===== src/rtl/univ_shift_reg.sv =====
// Universal shift register: hold / single shift / parallel load / counted burst shift.
// Optional rotate fill enabled by defining UNIV_SHIFT_ROTATE_EN (adds input rot).
module univ_shift_reg #(
  parameter int WIDTH = 8,
  parameter int CNT_W = 4
) (
  input  logic             clk,
  input  logic             rst,
  input  logic [1:0]       mode,
  input  logic             left,
  input  logic             in,
  input  logic [WIDTH-1:0] d,
  input  logic [CNT_W-1:0] n,
`ifdef UNIV_SHIFT_ROTATE_EN
  input  logic             rot,
`endif
  output logic [WIDTH-1:0] q,
  output logic             so,
  output logic             busy,
  output logic             done
);

  typedef enum logic {IDLE, BURST} state_t;

  state_t           state_q, state_d;
  logic [WIDTH-1:0] q_q, q_d;
  logic [CNT_W-1:0] cnt_q, cnt_d;
  logic             dir_q, dir_d;
  logic             done_q, done_d;

  logic             sh_dir, sh_fill;
  logic [WIDTH-1:0] sh_val;

  // Shift datapath is shared: burst uses the latched direction, idle uses the live one.
  always_comb begin
    sh_dir = (state_q == BURST) ? dir_q : left;
`ifdef UNIV_SHIFT_ROTATE_EN
    sh_fill = rot ? (sh_dir ? q_q[WIDTH-1] : q_q[0]) : in;
`else
    sh_fill = in;
`endif
    sh_val = sh_dir ? {q_q[WIDTH-2:0], sh_fill} : {sh_fill, q_q[WIDTH-1:1]};
  end

  always_comb begin
    state_d = state_q;
    q_d     = q_q;
    cnt_d   = cnt_q;
    dir_d   = dir_q;
    done_d  = 1'b0;
    case (state_q)
      IDLE: begin
        case (mode)
          2'b01: q_d = sh_val;
          2'b10: q_d = d;
          2'b11: begin
            if (n == '0) begin
              done_d = 1'b1;
            end else begin
              cnt_d   = n;
              dir_d   = left;
              state_d = BURST;
            end
          end
          default: ;
        endcase
      end
      BURST: begin
        q_d   = sh_val;
        cnt_d = cnt_q - CNT_W'(1);
        if (cnt_q == CNT_W'(1)) begin
          state_d = IDLE;
          done_d  = 1'b1;
        end
      end
      default: state_d = IDLE;
    endcase
  end

  always_ff @(posedge clk) begin
    if (rst) begin
      state_q <= IDLE;
      q_q     <= '0;
      cnt_q   <= '0;
      dir_q   <= 1'b0;
      done_q  <= 1'b0;
    end else begin
      state_q <= state_d;
      q_q     <= q_d;
      cnt_q   <= cnt_d;
      dir_q   <= dir_d;
      done_q  <= done_d;
    end
  end

  assign q    = q_q;
  assign so   = left ? q_q[WIDTH-1] : q_q[0];
  assign busy = (state_q == BURST);
  assign done = done_q;

endmodule


===== config.mk =====
export PLATFORM = asap7
export DESIGN_NAME = univ_shift_reg
export DESIGN_NICKNAME = d
export VERILOG_FILES = /design/src/rtl/univ_shift_reg.sv
export SDC_FILE = /design/constraint.sdc
export NUM_CORES = 1
export LEC_CHECK = 0
export ABC_AREA = 1
export CAP_MARGIN = 20
export CORE_ASPECT_RATIO = 1.2
export CORE_MARGIN = 1.2
export CORE_UTILIZATION = 61
export CORNER = WC
export CTS_CLUSTER_DIAMETER = 40
export DETAILED_ROUTE_END_ITERATION = 10
export DONT_BUFFER_PORTS = 1
export HOLD_SLACK_MARGIN = 12.0
export PLACE_DENSITY_LB_ADDON = 0.15
export SETUP_SLACK_MARGIN = 30.0
export SLEW_MARGIN = 0
export SYNTH_ARGS = -nofsm -noshare
export SYNTH_HDL_FRONTEND = slang
export SYNTH_SLANG_ARGS = --single-unit

===== constraint.sdc =====
# times in ps, capacitances in fF
create_clock -name clk -period 387 [get_ports clk]
set_clock_uncertainty 20 [all_clocks]
set_input_delay 19.35 -clock clk [delete_from_list [all_inputs] [get_ports clk]]
set_output_delay 19.35 -clock clk [all_outputs]
set_load 2 [all_outputs]

# Yosys cells after proc, flatten, opt, wreduce, memory -nomap -nowiden
# Index checks and enable logic that the tools add are counted.
# word_totals
out_inout_bits	11
mem_count	0
ff_bits	15
ramBits	0
input_bits	18
latch_bits	0
word_cells	34
mem_bits_ro	0
# classes
n_mux	16
n_lt_le_gt_ge	0
n_eq_ne	7
n_addsub	1
div_mod_pow	0
n_mul	0
bitwise	2
shifts	0
reduce_logical	3
# ops
operator	count
8-bit case mux with 2 select lines	2
1-bit 2-to-1 mux	8
4-bit 2-to-1 mux	2
8-bit 2-to-1 mux	1
4-bit case mux with 2 select lines	1
2-bit equality test (second input constant)	2
4-bit by 1-bit equality test with 1-bit output (second input constant)	1
4-bit zero test	1
1-bit case mux with 2 select lines	2
4-bit by 1-bit subtractor with 4-bit output (second input constant)	1
3-bit by 1-bit != test with 1-bit output (second input constant)	1
3-bit AND reduction	1
2-bit by 1-bit equality test with 1-bit output (second input constant)	1
2-bit by 1-bit != test with 1-bit output (second input constant)	1
2-bit != test (second input constant)	1
1-bit inverter	2
2-bit AND reduction	1

# Longest topological paths before layout
# Gate-level depths: netlist of the first run.
# logic_depth
word_depth	4
ltp_mapped	8
ltp_nobuf	6

# Worst setup path after synthesis of the first run
# Ideal clock, no wire load.
# synth_timing
kind	register to register
start	register state_q, in the netlist busy
end	register q_q[0], in the netlist q[0]
path_buffers	3
synth_period_minus_slack_ps	340.5
setup_time_ps	29.9
t_required_ps	337.1
arrival_ps	290.6
setup_slack_ps	46.5
path_stages_with_launch	8
cell_sequence	DFFHQNx1 -> BUFx12f -> INVx8 -> OR3x1 -> BUFx6f -> BUFx12f -> OA21x2 -> AOI21x1
# synth_between
elab_chain_len	4
word_cells_on_any_way	6
cone_classes	eq/ne: 1; mux: 4; bitwise: 1
# synth_lines
element	line_no	source
from (decl)	25	state_t state_q, state_d;
from (signal assigned)	88	state_q <= state_d;
1-bit 2-to-1 mux	36	sh_dir = (state_q == BURST) ? dir_q : left;
8-bit 2-to-1 mux	42	sh_val = sh_dir ? {q_q[WIDTH-2:0], sh_fill} : {sh_fill, q_q[WIDTH-1:1]};
8-bit case mux with 2 select lines	53	case (mode)
8-bit case mux with 2 select lines	51	case (state_q)
to (signal assigned)	89	q_q <= q_d;
to (decl)	26	logic [WIDTH-1:0] q_q, q_d;
# Several ways; a longest one is shown, not always the timed one.
# A chain may end at the register's enable or synchronous reset.

# Worst setup path in the final report of the first run
# layout_timing
start	register state_q, in the netlist busy
end	register q_q[3], in the netlist q[3]
# Same word-level chain as after synthesis.

==> metrics, run 1 <==
global route hottest layer M2; Slew Viols, Final 0; clk sinks 15; worst-path cell chain BUFx6f -> INVx8 -> AOI21x1 -> OAI21x1 -> BUFx2 -> OAI21x1 -> AOI21x1; layout cell share with drive strength beyond 1 40.50%; largest family of logic cells by synthesized area compound AO/OA/AOI/OAI gates; GR Overflow Total 0; R2R cell count 7; Cell variety after synth 19; fin nets 219; post-synthesis to final-layout area growth 32.03%; RSZ-0062 raised after global routing no; Core Util, Final 86.51%; Iteration-0 DRC Markers 35; Worst path depth 7; top_reg_cell synth DFFHQNx1; Final Wtd Congestion 0.4547; GR Util M4 3.008%; fraction of registers with async set/reset 0%; simple-gate share of the synthesized area 24.22%; Setup Total Neg Slack 0 ps; CTS Buffer Depth 2; I/O Buffers 0; wire per inst 1.521 um; TritonCTS Buffers 3; Worst EP required 412 ps; Worst VDD drop 2.856 mV; worst-skew pair later-pin latency 68 ps; share of the synthesized area in the top cell type 26.62%; height of the die 8.084 um; final setup margin 40.40 ps; Inst Count DP 176; Hold Path Depth 5; pre-CTS WS 13.16 ps; Worst Hold Class in2reg; first-pass GRT wire length 595 um; Critical Path AT 372 ps; Final setup violation count 0; WHS 13.89 ps; Worst path slowest cell DFFHQNx1; Via density 6.129; Slew Limit Headroom 46.95%; FP Rows 20; Global Route Usage Sum 7.886%; Power Dens Cells 5296 nW/um^2; Worst Path Max Fanout 12; fillcell total 95; synth cell count leaders 23 x INVx1, 22 x AOI21x1, 18 x OAI21x1; Reg clk slew, reported paths 48 ps; syn_area_per_cell 0.1165 um^2; most common cell in the netlist INVx1; Clock Tree Root BUFx2; Worst-Margin Slew 169.8 ps; post-synthesis net count 159; TritonRoute pass-1 iters 2; Tcrit/Tclk final 89.56%; outcome complete, no violations; Initial Util 65.52%; CTS tree done; crit-path leading delay family buffers and inverters; sequential area share after synthesis 26.62%; P_leak 241.8 nW; hpwl dp 223 um; #FFs+latches synth 15; Synth Cell Area 16.43 um^2; die area 57.70 um^2; total power 0.1149 mW; M2 usage in global routing 16.35%; M3 usage 16.22%; area share of fa/ha/maj cells after synthesis 0%; DRC viols 0; xor/xnor share of the synthesized area 0%; Final Instance Area 21.70 um^2; Detail Route Antenna Nets 0; non-filler instance count after layout 240; vias in the first global route 1,387; Post-Route WL 365 um; Crit path largest cell delay 89 ps; startpoint type of the worst setup path flop; Die X 7.137 um; CP endpoint kind flop; Tmin final 346.6 ps; Placeable Area 25.08 um^2; pin count of the biggest net entering global routing 17; via count 1,471; I/O pins 29; Yosys top cell by area DFFHQNx1; largest cells by area after synthesis DFFHQNx1 27%, AOI21x1 16%, OAI21x1 13%; Crit Path Category reg2reg; final-report hold violation count 0; FMAX 2885 MHz; yosys warns 1; # H-tree levels 1; Ant. Diodes 0; DP Area 16.65 um^2; WP buf/inv 3; compound-cell area share of the yosys netlist 35.05%; Maximum Capacitance Violations 0; Synth Instances 141
cells in the final DEF, fill, tap and decap left out, drive strengths merged:
cell type	Yosys	routed
INV	24	24
DFFHQN	15	15
OR4	1	1
NOR3	1	1
OR2	1	1
OA21	9	9
OAI21	18	19
BUF	7	65
OR3	4	4
AO21	2	2
AND3	17	17
NOR2	8	8
AOI21	22	22
NAND2	9	9
AND2	3	3
layout make-up:
class,instances,area [um^2],area share [%]
Clock buffer,4,0.4228,1.949
Inverter,24,1.152,5.309
Multi-Input combinational cell,96,9.973,45.97
Sequential cell,15,4.374,20.16
Tap cell,40,1.166,5.376
Timing Repair Buffer,61,4.607,21.24
repair_timing:
item / in CTS / in global routing
setup buffers: 5 / 2
hold buffers: 52 / 0
gates resized for setup: 0 / 2
setup endpoints to repair: 8 / 6
gates cloned: 1 / 0
hold endpoints to repair: 15 / 0
sequential cells by signal, indices dropped and copies added (netlist names):
name / flops
q: 8
cnt_q: 4
busy: 1
dir_q: 1
done: 1
worst register-to-register path: cells and delay by family (launching register included):
| family | cells | stage delay [ps] |
|---|---|---|
| flops | 1 | 89 |
| compound gates | 4 | 106 |
| buf+inv | 3 | 108 |
report_power, final:
part	internal [mW]	leakage [nW]	switching [mW]	total, mW
Clock	0.0147	7.07	0.0130	0.0277
Combinational	0.0198	193	0.0237	0.0437
Sequential	0.0409	41.4	0.00256	0.0435
Total	0.0754	242	0.0392	0.115
layer usage:
metal | vias to the layer above | share of wire, % | routed length (um)
M7 | - | 0 | 0
M6 | 0 | 0 | 0
M5 | 0 | 4.9 | 18
M4 | 17 | 11 | 41
M3 | 107 | 49 | 179
M2 | 761 | 35 | 126
M1 | 586 | - | -
worst paths after layout:
kind / slack, ps / startpoint / to
worst max-delay path: 40 / busy$_SDFF_PP0_ / q[3]$_SDFFE_PP0P_
worst min-delay path: 14 / in / q[7]$_SDFFE_PP0P_
worst max register to register: 40 / busy$_SDFF_PP0_ / q[3]$_SDFFE_PP0P_
worst min register to register: 100 / cnt_q[3]$_SDFFE_PP0P_ / cnt_q[3]$_SDFFE_PP0P_
cell families after synthesis:
kind of cell,after synthesis
buf+inv,31
simple gates,44
flops,15
compound gates,51
Note: power is estimated with default switching activity, not from simulation.
==> run 2: changes to the inputs <==
- CORE_UTILIZATION: 61 -> 55
==> run 2 against run 1 <==
Against the previous run: register-to-register slack about the same; routed wire length down 3.6%; sequential cell count unchanged; final cell count down 2.1%; maximum frequency down 0.37%; core utilization down 11 points; critical path type unchanged; largest cell class unchanged; largest power group is now registers.
==> metrics, run 2 (synthesis gave the netlist of run 1 again) <==
Crit path largest cell delay 124 ps (+35 ps); Reg clk slew, reported paths 46 ps (-3 ps); Power Dens Cells 5005 nW/um^2 (-5.5%); worst-path cell chain INVx8 -> OR3x1 -> BUFx6f -> OA21x2 -> AOI21x1; Global Route Usage Sum 7.419% (-0.47 points); P_leak 231.2 nW (-4.4%); Placeable Area 27.86 um^2 (+11%); Detail Route Antenna Nets 0 (unchanged); Die X 7.389 um (+3.5%); outcome complete, no violations; height of the die 8.387 um (+3.7%); die area 61.97 um^2 (+7.4%); GR Overflow Total 0 (unchanged); Inst Count DP 178 (+1.1%); worst reg2reg startpoint busy$_SDFF_PP0_; Worst Hold Class in2reg; via count 1,407 (-4.4%); commonest non-fill, non-tap cell in the layout BUFx2; Ant. Diodes 0 (unchanged); Critical Path AT 371 ps (about the same); clk sinks 15 (unchanged); layout cell share with drive strength beyond 1 38.86% (-1.6 points); Slew Viols, Final 0 (unchanged); first-pass GRT wire length 583 um (-2.0%); TritonRoute pass-1 iters 4 (+2); Core Util, Final 75.20% (-11 points); CTS tree done; Final Wtd Congestion 0.4645 (+2.2%); HP Start mode[0]; Maximum Capacitance Violations 0 (unchanged); post-synthesis to final-layout area growth 27.50%; CP endpoint kind flop; Post-Route WL 352 um (-3.6%); Worst Path Max Fanout 16 (+4); Initial Util 58.98% (-6.5 points); Worst EP required 410 ps (-2 ps); DRC viols 0 (unchanged); Worst-Margin Slew 163.4 ps (-6.367 ps); TritonCTS Buffers 3 (unchanged); clock power share 19.3% (-4.8 points); RSZ-0062 raised after global routing yes; # H-tree levels 1 (unchanged); CTS Buffer Depth 2 (unchanged); most frequent cells in the layout 56 x BUFx2, 22 x INVx1, 22 x AOI21x1, 19 x OAI21x1, 17 x AND3x1; Worst path slowest cell DFFHQNx2; worst-skew pair later-pin latency 65 ps (-3 ps); FMAX 2874 MHz (-0.37%); Slew Limit Headroom 48.94% (+2.0 points); Via density 5.987 (-2.3%); I/O Buffers 0 (unchanged); internal power 0.06718 mW (-11%); max reg flops 8 (unchanged); fin nets 212 (-3.2%); vias in the first global route 1,335 (-3.7%); crit path from busy$_SDFF_PP0_; Tmin final 347.9 ps (+1.304 ps); I/O pins 29 (unchanged); final-report hold violation count 0 (unchanged); switch share 35.71% (+1.6 points); Worst VDD drop 2.859 mV (about the same); Crit Path Category reg2reg; sequential fraction of design power 41.9% (+4.0 points); NetSw 0.03745 mW (-4.6%); Clock Tree Root BUFx2; Tcrit/Tclk final 89.90% (+0.34 points); total power 0.1049 mW (-8.7%); Comb pwr share 38.8% (+0.7 points); Iteration-0 DRC Markers 28 (-20%); non-filler instance count after layout 235 (-2.1%); startpoint type of the worst setup path flop; wire per inst 1.498 um (-1.5%); hpwl dp 227.2 um (+1.9%); pin count of the biggest net entering global routing 17 (unchanged); Final setup violation count 0 (unchanged); FP Rows 21 (+5.0%)
run 2: metrics by stage:
stage	TNS (ps)	setup slack [ps]	hold slack [ps]	area [um^2]
after floorplan	0	46.51	11.66	16.43
after global placement	0	6.877	-7.784	16.71
after detailed placement	-24.67	-3.712	-7.544	16.71
after CTS	0	37.42	14.02	20.78
after global routing	0	25.51	14.55	20.95
final	0	39.09	13.13	20.95
run 2: final timing paths:
path	to	slack, ps	cells past startpoint
min reg2reg	cnt_q[2]$_SDFFE_PP0P_	102	2
min	q[1]$_SDFFE_PP0P_	13	4
max reg2reg	q[6]$_SDFFE_PP0P_	39	5
max	q[6]$_SDFFE_PP0P_	39	5
run 2: power by group through the flow:
stage	Clock (mW)	Combinational (mW)	Sequential (mW)
floorplan	0	0.0328	0.0447
global placement	0	0.0316	0.0452
detailed placement	0	0.0320	0.0453
CTS	0.0202	0.0401	0.0439
global route	0.0212	0.0429	0.0442
finish	0.0203	0.0406	0.0439
run 2: critical path: cells and delay by family, from the launching register on:
kind            cells  cell delay, ps
compound gates      2              59
buf+inv             2              69
flops               1             124
simple gates        1              50
run 2: repair_timing:
| action | 4_1_cts | 5_1_grt |
|---|---|---|
| hold buffers | 50 | 0 |
| endpoints found under the setup margin | 8 | 12 |
| gates cloned | 1 | 1 |
| setup buffers | 0 | 1 |
| hold endpoints to repair | 15 | 0 |
| resized for setup | 1 | 1 |
| pin swaps | 0 | 5 |
run 2: area by class of cell:
class	instances	area, um^2
inverters	24	1.166
flip-flops and latches	15	4.389
clock buffers	4	0.2916
multi-input cells	96	9.856
well taps	42	1.225
repair inverters	1	0.08748
fillers	153	6.911
repair buffers	53	3.937
run 2: routing by layer:
| layer | GRT usage, % | wire (um) | up-vias |
|---|---|---|---|
| M2 | 16.52 | 122 | 736 |
| M7 | 0 | 0 | - |
| M6 | 0 | 0 | 0 |
| M3 | 14.00 | 167 | 80 |
| M5 | 2.843 | 18 | 0 |
| M1 | - | - | 572 |
| M4 | 3.081 | 43 | 19 |
==> run 3: changes to the inputs <==
- clock period: 387 -> 420 ps (I/O delays scaled with it)
==> run 3 against run 2 <==
Against the previous run: critical endpoint is now q[2]$_SDFFE_PP0P_; routed wire length decreased by 6.8%; critical path depth unchanged; sequential power decreased by 8.2%; count of clock-buffer cells in the layout unchanged; clock power increased by 25%; sequential cell count unchanged; core utilization increased by 1.3 points; critical path type unchanged; die area unchanged; first-iteration DRC count decreased by 7.1%; combinational power decreased by 3%; non-clock buffer count increased by 6.
==> metrics, run 3 (synthesis gave the netlist of run 1 again) <==
outcome complete, no violations; Slew Viols, Final 0 (unchanged); clock power share 24.2% (+4.9 points); Iteration-0 DRC Markers 26 (-7.1%); fillcell total 144 (-5.9%); post-synthesis to final-layout area growth 29.63%; Crit Path Category reg2reg; via count 1,413 (+0.43%); Worst-Margin Slew 175.1 ps (+11.71 ps); height of the die 8.387 um (unchanged); Initial Util 58.98% (unchanged); Multi-input gate area 9.812 um^2 (-0.44%); Via density 5.912 (-1.3%); Reg clk slew, reported paths 48 ps (+2 ps); RSZ-0062 raised after global routing no; startpoint type of the worst setup path flop; Clock Tree Root BUFx2; Placeable Area 27.86 um^2 (unchanged); # H-tree levels 1 (unchanged); worst-skew pair later-pin latency 66 ps (about the same); Final Wtd Congestion 0.4551 (-2.0%); sequential fraction of design power 38.4% (-3.5 points); CTS tree done; I/O Buffers 0 (unchanged); Worst Hold Class in2reg; first-pass GRT wire length 542 um (-7.0%); R2R cell count 5 (unchanged); TritonRoute pass-1 iters 2 (-2); P_leak 232.4 nW (+0.52%); DRC viols 0 (unchanged); Tmin final 374.5 ps (+26.58 ps); Inst Count DP 180 (+1.1%); die area 61.97 um^2 (unchanged); wire per inst 1.372 um (-8.4%); Maximum Capacitance Violations 0 (unchanged); most frequent cells in the layout 61 x BUFx2, 23 x INVx1, 22 x AOI21x1, 18 x OAI21x1, 17 x AND3x1; vias in the first global route 1,299 (-2.7%); commonest non-fill, non-tap cell in the layout BUFx2; crit path from busy$_SDFF_PP0_; worst r2r dst q[2]$_SDFFE_PP0P_; pin count of the biggest net entering global routing 17 (unchanged); worst reg2reg startpoint busy$_SDFF_PP0_; non-filler instance count after layout 239 (+1.7%); Final setup violation count 0 (unchanged); final setup margin 45.51 ps (+6.420 ps); Comb pwr share 37.4% (-1.4 points); Ant. Diodes 0 (unchanged); Worst EP required 444 ps (+35 ps); Slew Limit Headroom 45.28% (-3.7 points); Global Route Usage Sum 6.770% (-0.65 points); hpwl dp 230.7 um (+1.5%); NetSw 0.03518 mW (-6.0%); Critical Path Sink q[2]$_SDFFE_PP0P_; final-report hold violation count 0 (unchanged); CTS Buffer Depth 2 (unchanged); Post-Route WL 328 um (-6.8%); sequential standard cell area 4.374 um^2 (-0.33%); CP endpoint kind flop; Power Dens Cells 4925 nW/um^2 (-1.6%); Worst VDD drop 2.696 mV (-5.7%); FP Rows 21 (unchanged); internal power 0.06949 mW (+3.4%); setup slack, reg-to-reg 46 ps (+6 ps); Die X 7.389 um (unchanged); Critical Path AT 399 ps (+28 ps); Worst Path Max Fanout 8 (-8); I/O pins 29 (unchanged); FMAX 2670 MHz (-7.1%); max reg flops 8 (unchanged); Detail Route Antenna Nets 0 (unchanged); DP Area 16.80 um^2 (+0.52%); Setup Total Neg Slack 0 ps (unchanged); fin nets 216 (+1.9%); switch share 33.54% (-2.2 points); layout cell share with drive strength beyond 1 40.61% (+1.7 points); GR Overflow Total 0 (unchanged); Tcrit/Tclk final 89.16% (-0.73 points); TritonCTS Buffers 3 (unchanged); Final Instance Area 21.30 um^2 (+1.7%); clk sinks 15 (unchanged); pre-CTS WS 30.16 ps (+33.87 ps)
-- run 3: power groups by stage --
stage	logic [mW]	registers (mW)	clock network, mW
3_5_place_dp	0.0300	0.0416	0
3_3_place_gp	0.0296	0.0415	0
6_report	0.0393	0.0403	0.0254
2_1_floorplan	0.0302	0.0412	0
4_1_cts	0.0377	0.0403	0.0253
5_1_grt	0.0416	0.0405	0.0259
-- run 3: metal layers --
metal	routed length (um)	share of wire [%]	track usage [%]
M6	0	0	0
M4	47	14	3.151
M2	116	35	14.98
M7	0	0	0
M5	17	5.2	2.497
M3	148	45	12.65
-- run 3: layout make-up --
type | instances | share of cell area [%]
Clock buffer | 4 | 1.985
Timing Repair Buffer | 59 | 20.26
Multi-Input combinational cell | 95 | 46.06
Tap cell | 42 | 5.749
Inverter | 24 | 5.407
Sequential cell | 15 | 20.53
-- run 3: how the worst min path moves through the flow --
stage,cells after the start,endpoint,slack (ps),from
6_report,5,q[0]$_SDFFE_PP0P_,14,in
5_1_grt,5,q[0]$_SDFFE_PP0P_,17,in
4_1_cts,5,cnt_q[2]$_SDFFE_PP0P_,13,mode[0]
3_5_place_dp,1,cnt_q[0]$_SDFFE_PP0P_,-6,rst
3_3_place_gp,1,cnt_q[2]$_SDFFE_PP0P_,-6,rst
2_1_floorplan,2,dir_q$_SDFFE_PP0P_,13,left
-- run 3: repair_timing --
action | in CTS | in global routing
resized for setup | 1 | 1
hold endpoints to repair | 15 | 2
hold buffers | 48 | 1
setup endpoints to repair | 7 | 6
setup buffers | 0 | 6
-- run 3: critical path, stage by stage (launching register included) --
cell and delay, ps:
DFFHQNx1 118, BUFx2 63, NAND2x1 57, AND3x1 55, OAI21x1 17, AOI21x1 20
-- run 3: stage by stage --
| stage | util, % | total power [mW] | hold slack [ps] |
|---|---|---|---|
| after floorplan | - | 0.07135 | 13.31 |
| after global placement | 60.28 | 0.07109 | -6.424 |
| after detailed placement | 60.28 | 0.07157 | -5.852 |
| after CTS | 74.57 | 0.1033 | 12.94 |
| after global routing | 76.45 | 0.1080 | 17.14 |
| final | 76.45 | 0.1049 | 14.37 |
